## config.mk

```make
export PLATFORM = asap7
export DESIGN_NAME = switch_conditioner
export DESIGN_NICKNAME = d
export VERILOG_FILES = /design/src/rtl/switch_conditioner.sv
export SDC_FILE = /design/constraint.sdc
export NUM_CORES = 1
export LEC_CHECK = 0
export BUFFER_PORTS_ARGS = -buffer_cell BUFx2_ASAP7_75t_R
export CAP_MARGIN = 20
export CORE_UTILIZATION = 65
export CORNER = TC
export CTS_CLUSTER_DIAMETER = 10
export DETAILED_ROUTE_END_ITERATION = 10
export PLACE_DENSITY = 0.87
export SYNTH_ARGS = -nofsm -noshare
export SYNTH_HDL_FRONTEND = slang
export SYNTH_SLANG_ARGS = --single-unit
```

## constraint.sdc

```tcl
# times in ps, capacitances in fF
create_clock -name clock -period 720 [get_ports clock]
set_input_delay 108 -clock clock [delete_from_list [all_inputs] [get_ports clock]]
set_output_delay 108 -clock clock [all_outputs]
set_load 0.5 [all_outputs]
```

## src/rtl/switch_conditioner.sv

```systemverilog
// Slide-switch conditioner: per-bit synchronizer and saturating-count debouncer,
// with a one-cycle change strobe and a sticky, acknowledged change-event mask.
module switch_conditioner #(
   parameter int unsigned WIDTH       = 16,
   parameter int unsigned SYNC_STAGES = 2,
   parameter int unsigned DB_COUNT    = 200
) (
   input  logic             clock,
   input  logic             reset,
   input  logic [WIDTH-1:0] switch,
   output logic [WIDTH-1:0] switch_db,
   output logic             db_changed,
   output logic [WIDTH-1:0] changed_mask,
   output logic             event_req,
   output logic [WIDTH-1:0] event_mask,
   input  logic             event_ack
);

   localparam int unsigned CNT_W = $clog2(DB_COUNT + 1);
   localparam logic [CNT_W-1:0] CNT_LAST = CNT_W'(DB_COUNT - 1);

   logic [SYNC_STAGES-1:0][WIDTH-1:0] sync_q;
   logic [WIDTH-1:0][CNT_W-1:0]       cnt_q, cnt_d;
   logic [WIDTH-1:0]                  db_q, db_d;
   logic [WIDTH-1:0]                  chg_q;
   logic                              chg_any_q;
   logic [WIDTH-1:0]                  ev_q, ev_d;
   logic                              req_q;
   logic [WIDTH-1:0]                  samp;
   logic [WIDTH-1:0]                  flips;

   assign samp = sync_q[SYNC_STAGES-1];

   always_ff @(posedge clock or negedge reset) begin
      if (!reset) begin
         sync_q <= '0;
      end else begin
         sync_q[0] <= switch;
         for (int unsigned k = 1; k < SYNC_STAGES; k++) begin
            sync_q[k] <= sync_q[k-1];
         end
      end
   end

   // Any sample agreeing with the stable level restarts that bit's count.
   always_comb begin
      db_d  = db_q;
      cnt_d = cnt_q;
      for (int unsigned i = 0; i < WIDTH; i++) begin
         if (samp[i] == db_q[i]) begin
            cnt_d[i] = '0;
         end else if (cnt_q[i] == CNT_LAST) begin
            db_d[i]  = samp[i];
            cnt_d[i] = '0;
         end else begin
            cnt_d[i] = cnt_q[i] + CNT_W'(1);
         end
      end
      flips = db_q ^ db_d;
      // New flips are OR'd in after the ack clear so they survive a coincident ack.
      ev_d  = (event_ack ? '0 : ev_q) | flips;
   end

   always_ff @(posedge clock or negedge reset) begin
      if (!reset) begin
         cnt_q     <= '0;
         db_q      <= '0;
         chg_q     <= '0;
         chg_any_q <= 1'b0;
         ev_q      <= '0;
         req_q     <= 1'b0;
      end else begin
         cnt_q     <= cnt_d;
         db_q      <= db_d;
         chg_q     <= flips;
         chg_any_q <= |flips;
         ev_q      <= ev_d;
         req_q     <= |ev_d;
      end
   end

   assign switch_db    = db_q;
   assign changed_mask = chg_q;
   assign db_changed   = chg_any_q;
   assign event_mask   = ev_q;
   assign event_req    = req_q;

endmodule

```

==> results of run 1 <==
## placed cells by master (no fill, tap or decap), drive strengths merged, types with 7 or more instances in the layout
master / instances
AND3: 77
OR4: 7
AO21: 9
OR5: 19
AND2: 67
BUF: 112
TIEHI: 210
NAND2: 96
INV: 124
XOR2: 45
OA21: 19
DFFASRHQN: 210
NOR2: 14
OR2: 33
OR3: 50
OAI21: 16
## sequential cells by signal, summed over array words and instances (netlist names)
signal	cells
cnt_q	128
changed_mask	16
event_mask	16
samp	16
switch_db	16
sync_q	16
db_changed	1
event_req	1
## final timing paths
path | startpoint | to | slack [ps] | depth (start not counted)
min reg2reg | sync_q[1] | samp[1] | 42 | 1
min in group asynchronous | reset | sync_q[6] | 23 | 1
max in group asynchronous | reset | switch_db[0] | 472 | 2
max | switch_db[8] | switch_db[8] | 407 | 2
max reg2reg | cnt_q[0] | db_changed | 423 | 6
min | switch[12] | sync_q[12] | 13 | 1
## through the flow
stage	power, W	utilization
after floorplan	0.000265	-
after global placement	0.000275	0.748
after detailed placement	0.000276	0.748
after CTS	0.000558	0.781
after global routing	0.000572	0.781
final	0.000556	0.781
## layer usage
layer,GRT usage,routed length (um)
M3,0.200,1050
M2,0.217,679
M7,0,0
M4,0.0218,218
M6,0,2
M5,0.0245,77
## power breakdown
group	total, W	leakage, nW	switching [W]	internal, W
Sequential	0.000229	31.5	0.00000873	0.000221
Clock	0.000285	8.62	0.000117	0.000167
Combinational	0.0000423	64.1	0.0000252	0.0000170
Total	0.000556	104	0.000151	0.000405
## final cells by class
| class | count | area (um^2) | area share |
|---|---|---|---|
| repair buffers | 70 | 5.18 | 0.0332 |
| multi-input cells | 466 | 46.8 | 0.300 |
| tie cells | 210 | 9.19 | 0.0590 |
| flip-flops and latches | 210 | 79.6 | 0.511 |
| inverters | 123 | 5.38 | 0.0346 |
| well taps | 104 | 3.03 | 0.0195 |
| clock buffers | 42 | 6.44 | 0.0414 |
| clock inverters | 1 | 0.0729 | 0.000468 |
## cells by family after synthesis
| kind of cell | after synthesis | share of synthesized area |
|---|---|---|
| buf+inv | 124 | 0.0413 |
| compound gates | 49 | 0.0404 |
| xor+xnor | 48 | 0.0584 |
| simple gates | 369 | 0.256 |
| flops | 210 | 0.604 |
| other cells | 1 | 0.000332 |
==> impl_metrics.tcl, run 1 <==
set metrics [dict create \
    ys_ff_latch 210 \
    post_layout_nonfiller_instances 1226 \
    crit_fanout 3 \
    result_of_the_run "finished clean" \
    syn-instance-count 801 \
    clk_buf_depth 3 \
    drv_slew 0 \
    post_synth_instance_area_um2 132 \
    synth-async-reset-ratio 1.00 \
    floorplan.die_area_um2 264 \
    p_per_area_nw_per_um2 3570 \
    worstSkewPairLatency_ps 96 \
    worst_setup_slack_before_clock_tree_synthesis_ps 415 \
    vias_in_the_first_global_route 7433 \
    achievable-frequency_mhz 3190 \
    post-synth-top-area-cell "DFFASRHQNx1_ASAP7_75t_R" \
    timing.critical_path.slowest_stage_cell "DFFASRHQNx1_ASAP7_75t_R" \
    placement_stage_cell_area_um2 149 \
    postLayoutCellArea_um2 156 \
    final.min_clock_period_ps 313 \
    maximum_resistive_drop_on_vdd_mv 1.47 \
    htree_levels 1 \
    holdWs_ps 13.3 \
    synth.yosys.seq_area_share 0.604 \
    drt_pass1_iterations 3 \
    numCtsBuffers 25 \
    rsz0062_at_grt "false" \
    postSynthAreaPerCell_um2 0.165 \
    fin_nets 1125 \
    setup_ws_ps 407 \
    timing.critical_path.max_delay_family "flip-flops" \
    fp-row-count 52 \
    critical_path_cell_sequence "INVx1 > BUFx2" \
    timing.critical_path.arrival_ps 205 \
    cts_repair_resize_count 0 \
    synth.cells.most_frequent "DFFASRHQNx1_ASAP7_75t_R (210), INVx1_ASAP7_75t_R (123), NAND2x1_ASAP7_75t_R (96)" \
    cts_tree "done" \
    total_leakage_power_nw 104 \
    wl_per_cell_um 1.65 \
    leading_cell_type_by_number_of_instances_after_synthesis "DFFASRHQNx1_ASAP7_75t_R" \
    die_width_um 16.2 \
    ctsHoldBuffers 0 \
    cts_root_buf "BUFx4_ASAP7_75t_R" \
    num_antenna_cells 0 \
    critical_path.endpoint_type "primary output" \
    slew_headroom 0.0721 \
    die-height_um 16.2 \
    clk_pin_slew_worst_paths_ps 16 \
    finalSetupViolations 0 \
    final_antenna_net_count 0 \
    detailed_route_wire_length_um 2030 \
    timing.critical_path.slowest_cell_delay_ps 71 \
    initial_standard_cell_utilization_of_the_core 0.661 \
    post_synth_main_area_contributors "DFFASRHQNx1_ASAP7_75t_R (60%), NAND2x1_ASAP7_75t_R (6.4%), XOR2x2_ASAP7_75t_R (5.5%)" \
    finalSetupTns_ps 0 \
    route.detailed.vias_per_inst 6.37 \
    dpl.cell_count 1183 \
    globalRouteTotalUtil 0.0945 \
    ys_types 23 \
    critical_path_required_ps 612 \
    io_buffers 68 \
    hold_path_class "in2reg" \
    grt_start_max_net_pins 113 \
    drt_first_iter_violations 209 \
    gr-total-overflow 0 \
    core_area_um2 199 \
    io_pins 69 \
    layout-drive-gt1-share 0.270 \
    worst_pin_slew_ps 297 \
    critPathKind "reg2out" \
    cts_sinks 210 \
    dp_hpwl_um 1460 \
    detail_route.drc_violations 0 \
    first_pass_grt_wire_length_um 3390 \
    vias 7806 \
    timing.critical_path.from_type "flip-flop" \
    finalHoldViolations 0 \
    maximum_capacitance_violations 0 \
    area_growth_syn_to_layout_pct 18.0 \
    worst_clock_skew_ps 7.64 \
    filler_cell_count 904 \
    place.gp.congestion 0.554 \
    final_min_period_over_clock_period 0.435 \
    post-cts-setup-buffer-count 0 \
    ys_dominant_reg_cell "DFFASRHQNx1_ASAP7_75t_R" \
    ys.warnings.count 1 \
    yosys.area.top_type_share 0.604 \
    critical_path.n_buffers_inverters 2 \
]
(Power assumes the default switching activity.)
==> run 2, diff against run 1 <==
CORE_UTILIZATION = 60   (was 65)
PLACE_DENSITY = 0.81   (was 0.87)
clock period = 315 ps   (was 720 ps; I/O delays follow)
==> run 2 against run 1 <==
  * Clock skew down 0.90 ps
  * Routed wire length increased by 4.8%
  * Sequential power grew 130%
  * Utilization is 3.4 points lower
  * Flip-flop and latch count did not move
  * Highest routed layer is now M5
  * Clock-buffer cell count fell by 3
  * First-iteration DRC count is 16% higher
  * Cell area increased by 3.5%
  * Register-to-register slack lost 400 ps
==> impl_metrics.tcl, run 2 (synthesized netlist as in run 1, its figures left out) <==
set metrics [dict create \
    result_of_the_run "finished clean" \
    drt_pass1_iterations 3 \
    core_area_um2 216 \
    gr-total-overflow 0 \
    hold_path_class "in2reg" \
    grt_start_max_net_pins 63 \
    initial_standard_cell_utilization_of_the_core 0.611 \
    crit_fanout 5 \
    drt_first_iter_violations 242 \
    timing.critical_path.slowest_stage_cell "DFFASRHQNx1_ASAP7_75t_R" \
    total_leakage_power_nw 110 \
    route.m3.wl_um 1100 \
    wl_per_cell_um 1.63 \
    p_per_area_nw_per_um2 7690 \
    timing.critical_path.arrival_ps 382 \
    biggest_register "cnt_q" \
    cell_seen_most_often_among_critical_path_stages "OR5x1_ASAP7_75t_R" \
    fp-row-count 54 \
    total_power_w 0.00124 \
    numCtsBuffers 25 \
    clk_buf_depth 3 \
    m4WireLength_um 207 \
    post-cts-setup-buffer-count 0 \
    timing.hold.worst.start "switch[1]" \
    rsz0062_at_grt "false" \
    worstSkewPairLatency_ps 95 \
    vias_in_the_first_global_route 7678 \
    r2r-end "db_changed" \
    detail_route.drc_violations 0 \
    highest-signal-layer "M5" \
    maximum_resistive_drop_on_vdd_mv 4.98 \
    slew_headroom 0.249 \
    first_pass_grt_wire_length_um 3530 \
    timing.critical_path.slowest_cell_delay_ps 71 \
    worst_clock_skew_ps 6.74 \
    finalSetupViolations 0 \
    clk_pin_slew_worst_paths_ps 15 \
    hold-path-cell-count 4 \
    achievable-frequency_mhz 3390 \
    fin_nets 1202 \
    route.detailed.vias_per_inst 6.27 \
    globalRouteTotalUtil 0.0924 \
    critical_path.n_buffers_inverters 0 \
    worst_pin_slew_ps 240 \
    num_antenna_cells 0 \
    utilization 0.747 \
    largest_reg_flops 128 \
    timing.critical_path.max_delay_family "simple AND/OR/NAND/NOR gates" \
    vias 8171 \
    worstRegToRegCells 6 \
    ctsHoldBuffers 54 \
    final_cell_mix "DFFASRHQNx1_ASAP7_75t_R (210), TIEHIx1_ASAP7_75t_R (210), BUFx2_ASAP7_75t_R (140)" \
    critPathKind "reg2reg" \
    final_antenna_net_count 0 \
    io_buffers 68 \
    timing.critical_path.from_type "flip-flop" \
    finalHoldViolations 0 \
    worstReg2RegStart "cnt_q[0]" \
    floorplan.die_area_um2 283 \
    critical_path.endpoint_type "flip-flop" \
    detailed_route_wire_length_um 2120 \
    multi_input_area_um2 46.8 \
    place.gp.congestion 0.549 \
    htree_levels 1 \
    maximum_capacitance_violations 0 \
    final.min_clock_period_ps 295 \
    cts_tree "done" \
    layout-drive-gt1-share 0.315 \
    regArea_um2 79.6 \
    critical_path_cell_sequence "OR3x2 > OR5x2 > NOR2x2 > OR4x1 > OR5x1 > OR5x1" \
    finalSetupTns_ps 0 \
    hold_end "sync_q[1]" \
    final_min_period_over_clock_period 0.937 \
    cts_sinks 210 \
    critical_path_required_ps 402 \
    io_pins 69 \
    die_width_um 16.8 \
    filler_cell_count 1053 \
    area_growth_syn_to_layout_pct 22.2 \
    reg2reg_setup_slack_ps 20 \
    dp_hpwl_um 1500 \
    cts_repair_resize_count 0 \
    cts_root_buf "BUFx4_ASAP7_75t_R" \
    die-height_um 16.8 \
    drv_slew 0 \
    wl_m2_um 736 \
]
run 2: layout make-up:
cell class / count / area share
flip-flops and latches: 210 / 0.494
tie cells: 210 / 0.0570
well taps: 108 / 0.0195
multi-input cells: 466 / 0.290
inverters: 123 / 0.0334
clock buffers: 39 / 0.0361
repair buffers: 147 / 0.0695
run 2: layer usage:
layer / global-route usage / vias up
M5: 0.0225 / 0
M3: 0.195 / 423
M6: 0 / 0
M7: 0 / -
M4: 0.0199 / 73
M1: - / 3109
M2: 0.217 / 4566
run 2: how the worst max path moves through the flow:
stage | from | to | slack [ps] | cells after the start
after detailed placement | cnt_q[0] | db_changed | 25 | 6
after CTS | cnt_q[0] | db_changed | 21 | 6
after global routing | cnt_q[0] | db_changed | 14 | 6
final | cnt_q[0] | db_changed | 20 | 6
after floorplan | cnt_q[88] | event_req | 38 | 6
after global placement | cnt_q[0] | db_changed | 29 | 6
run 2: worst reg2reg max path, stage by stage, from the launching register on:
cell and delay, ps:
DFFASRHQNx1_ASAP7_75t_R 71, OR3x2_ASAP7_75t_R 33, OR5x2_ASAP7_75t_R 35, NOR2x2_ASAP7_75t_R 18, OR4x1_ASAP7_75t_R 39, OR5x1_ASAP7_75t_R 47, OR5x1_ASAP7_75t_R 46
run 2: where the power goes:
part | internal (W) | switching (W) | leakage (nW) | total [W]
registers | 0.000504 | 0.0000180 | 31.5 | 0.000522
clock network | 0.000342 | 0.000257 | 7.66 | 0.000599
logic | 0.0000532 | 0.0000644 | 70.4 | 0.000118
run 2: metrics by stage:
step	setup slack [ps]	cells	hold WS, ps	cell area (um^2)
final	20.0	1303	6.45	161
after global routing	14.5	1303	0.140	161
after CTS	20.6	1292	0.683	160
after detailed placement	25.1	1199	46.9	151
after global placement	29.3	1199	46.9	151
after floorplan	38.2	1010	26.1	141
==> run 3, diff against run 2 <==
CORE_ASPECT_RATIO = 0.5   (was unset)
CORE_UTILIZATION = 35   (was 60)
PLACE_DENSITY = unset   (was 0.81)
SETUP_SLACK_MARGIN = 40.0   (was unset)
==> run 3 against run 2 <==
  * Die area up 64%
  * Clock power down 1%
  * Flip-flop and latch count unchanged
  * Fmax up 7.3%
  * Routed wire length up 6.7%
  * Sequential share of layout area down 2.2 points
  * Combinational power up 20%
  * Hold slack worse by 5.4 ps
  * Non-clock buffer count up 85
  * Utilization down 29 points
  * Register-to-register slack better by 20 ps
  * Cell count up 6.5%
  * Largest cell class unchanged
==> impl_metrics.tcl, run 3 (synthesized netlist as in run 1, its figures left out) <==
set metrics [dict create \
    fin_nets 1275 \
    timing.hold.worst.start "switch[12]" \
    htree_levels 1 \
    final_min_period_over_clock_period 0.873 \
    initial_standard_cell_utilization_of_the_core 0.357 \
    critPathKind "reg2reg" \
    drv_slew 0 \
    cts_root_buf "BUFx8_ASAP7_75t_R" \
    drt_first_iter_violations 176 \
    worstReg2RegStart "cnt_q[82]" \
    timing.critical_path.slowest_stage_cell "OR5x2_ASAP7_75t_R" \
    critical_path_required_ps 377 \
    m4WireLength_um 106 \
    worstRegToRegCells 6 \
    largest_reg_flops 128 \
    core_area_um2 370 \
    wl_m2_um 861 \
    layout-drive-gt1-share 0.353 \
    floorplan.die_area_um2 463 \
    hold_end "sync_q[12]" \
    clk_pin_slew_worst_paths_ps 19 \
    finalSetupTns_ps 0 \
    worstSetupStartpoint "cnt_q[82]" \
    critical_path.n_buffers_inverters 0 \
    timing.critical_path.slowest_cell_delay_ps 66 \
    finalHoldViolations 0 \
    crit_fanout 5 \
    worstSkewPairLatency_ps 82 \
    place.gp.congestion 0.555 \
    clk_buf_depth 3 \
    result_of_the_run "finished clean" \
    final.min_clock_period_ps 275 \
    maximum_resistive_drop_on_vdd_mv 3.77 \
    first_pass_grt_wire_length_um 3700 \
    finalSetupViolations 0 \
    timing.critical_path.max_delay_family "simple AND/OR/NAND/NOR gates" \
    cts_tree "done" \
    vias 8509 \
    filler_cell_count 1819 \
    grt_start_max_net_pins 38 \
    critical_path_cell_sequence "OR3x2 > OR5x2 > OAI22x1 > OR4x1 > OR5x1 > OR3x2" \
    fp-row-count 50 \
    timing.critical_path.from_type "flip-flop" \
    rsz0062_at_grt "true" \
    final_antenna_net_count 0 \
    area_growth_syn_to_layout_pct 27.8 \
    cell_seen_most_often_among_critical_path_stages "OR3x2_ASAP7_75t_R" \
    slew_headroom 0.632 \
    holdWs_ps 1.10 \
    maximum_capacitance_violations 0 \
    vias_in_the_first_global_route 7978 \
    hold_path_class "in2reg" \
    timing.critical_path.arrival_ps 337 \
    num_antenna_cells 0 \
    biggest_register "cnt_q" \
    achievable-frequency_mhz 3640 \
    route.m3.wl_um 1220 \
    hold-path-cell-count 3 \
    r2r-end "event_req" \
    final_cell_mix "DFFASRHQNx1_ASAP7_75t_R (210), TIEHIx1_ASAP7_75t_R (210), INVx1_ASAP7_75t_R (120)" \
    cts_sinks 210 \
    worst_pin_slew_ps 118 \
    numCtsBuffers 13 \
    reg2reg_setup_slack_ps 40 \
    critical_path.endpoint_type "flip-flop" \
    die-height_um 15.7 \
    wl_per_cell_um 1.63 \
    gr-total-overflow 0 \
    p_per_area_nw_per_um2 7410 \
    dp_hpwl_um 1550 \
    drt_pass1_iterations 4 \
    route.detailed.vias_per_inst 6.13 \
    detail_route.drc_violations 0 \
    io_pins 69 \
    die_width_um 29.5 \
    globalRouteTotalUtil 0.0588 \
    total_leakage_power_nw 126 \
    worst_clock_skew_ps 7.81 \
    io_buffers 68 \
    detailed_route_wire_length_um 2270 \
]
[run 3: layer usage]
metal / vias to the layer above / share of wire / track usage
M1: 3249 / - / -
M4: 84 / 0.047 / 0.00989
M3: 300 / 0.54 / 0.132
M7: - / 0 / 0
M5: 0 / 0.036 / 0.0125
M6: 0 / 0 / 0
M2: 4876 / 0.38 / 0.130
[run 3: worst max path at each step]
stage | cells after the start | endpoint
after floorplan | 6 | cnt_q[15]
after global placement | 6 | db_changed
after detailed placement | 6 | db_changed
after CTS | 6 | event_req
after global routing | 6 | event_req
final | 6 | event_req
[run 3: cell type report]
class                           count  area [um^2]  share of cell area
Sequential cell                   210         79.6               0.472
Multi-Input combinational cell    466         46.8               0.277
Timing Repair Buffer              232         18.8               0.111
Tie cell                          210         9.19              0.0545
Inverter                          123         5.42              0.0322
Clock buffer                       19         4.74              0.0281
Tap cell                          126         3.67              0.0218
Clock inverter                      2        0.423             0.00251
[run 3: repair_timing]
item	4_1_cts	5_1_grt
pin swaps	29	37
setup endpoints to repair	18	18
resized for setup	3	0
hold endpoints to repair	53	6
setup buffers	61	45
hold buffers	44	4
[run 3: tightest hold or removal path: cells and delay by family]
family,cells,cell delay (ps)
buffers and inverters,3,49
[run 3: per-stage QoR]
stage / util / area (um^2) / power [W] / std cells / setup WS (ps)
final: 0.456 / 169 / 0.00125 / 1388 / 40.0
after global routing: 0.456 / 169 / 0.00129 / 1388 / 32.7
after CTS: 0.445 / 164 / 0.00125 / 1339 / 31.9
after detailed placement: 0.407 / 151 / 0.000635 / 1213 / 24.9
after global placement: 0.407 / 151 / 0.000634 / 1213 / 26.7
after floorplan: - / 141 / 0.000606 / 1010 / 39.8
[run 3: where the power goes]
| group | switching (W) | leakage (nW) | total, W | internal (W) |
|---|---|---|---|---|
| clock network | 0.000274 | 7.57 | 0.000592 | 0.000318 |
| logic | 0.0000743 | 87.3 | 0.000142 | 0.0000676 |
| registers | 0.0000122 | 31.5 | 0.000515 | 0.000503 |
| total | 0.000361 | 126 | 0.00125 | 0.000889 |
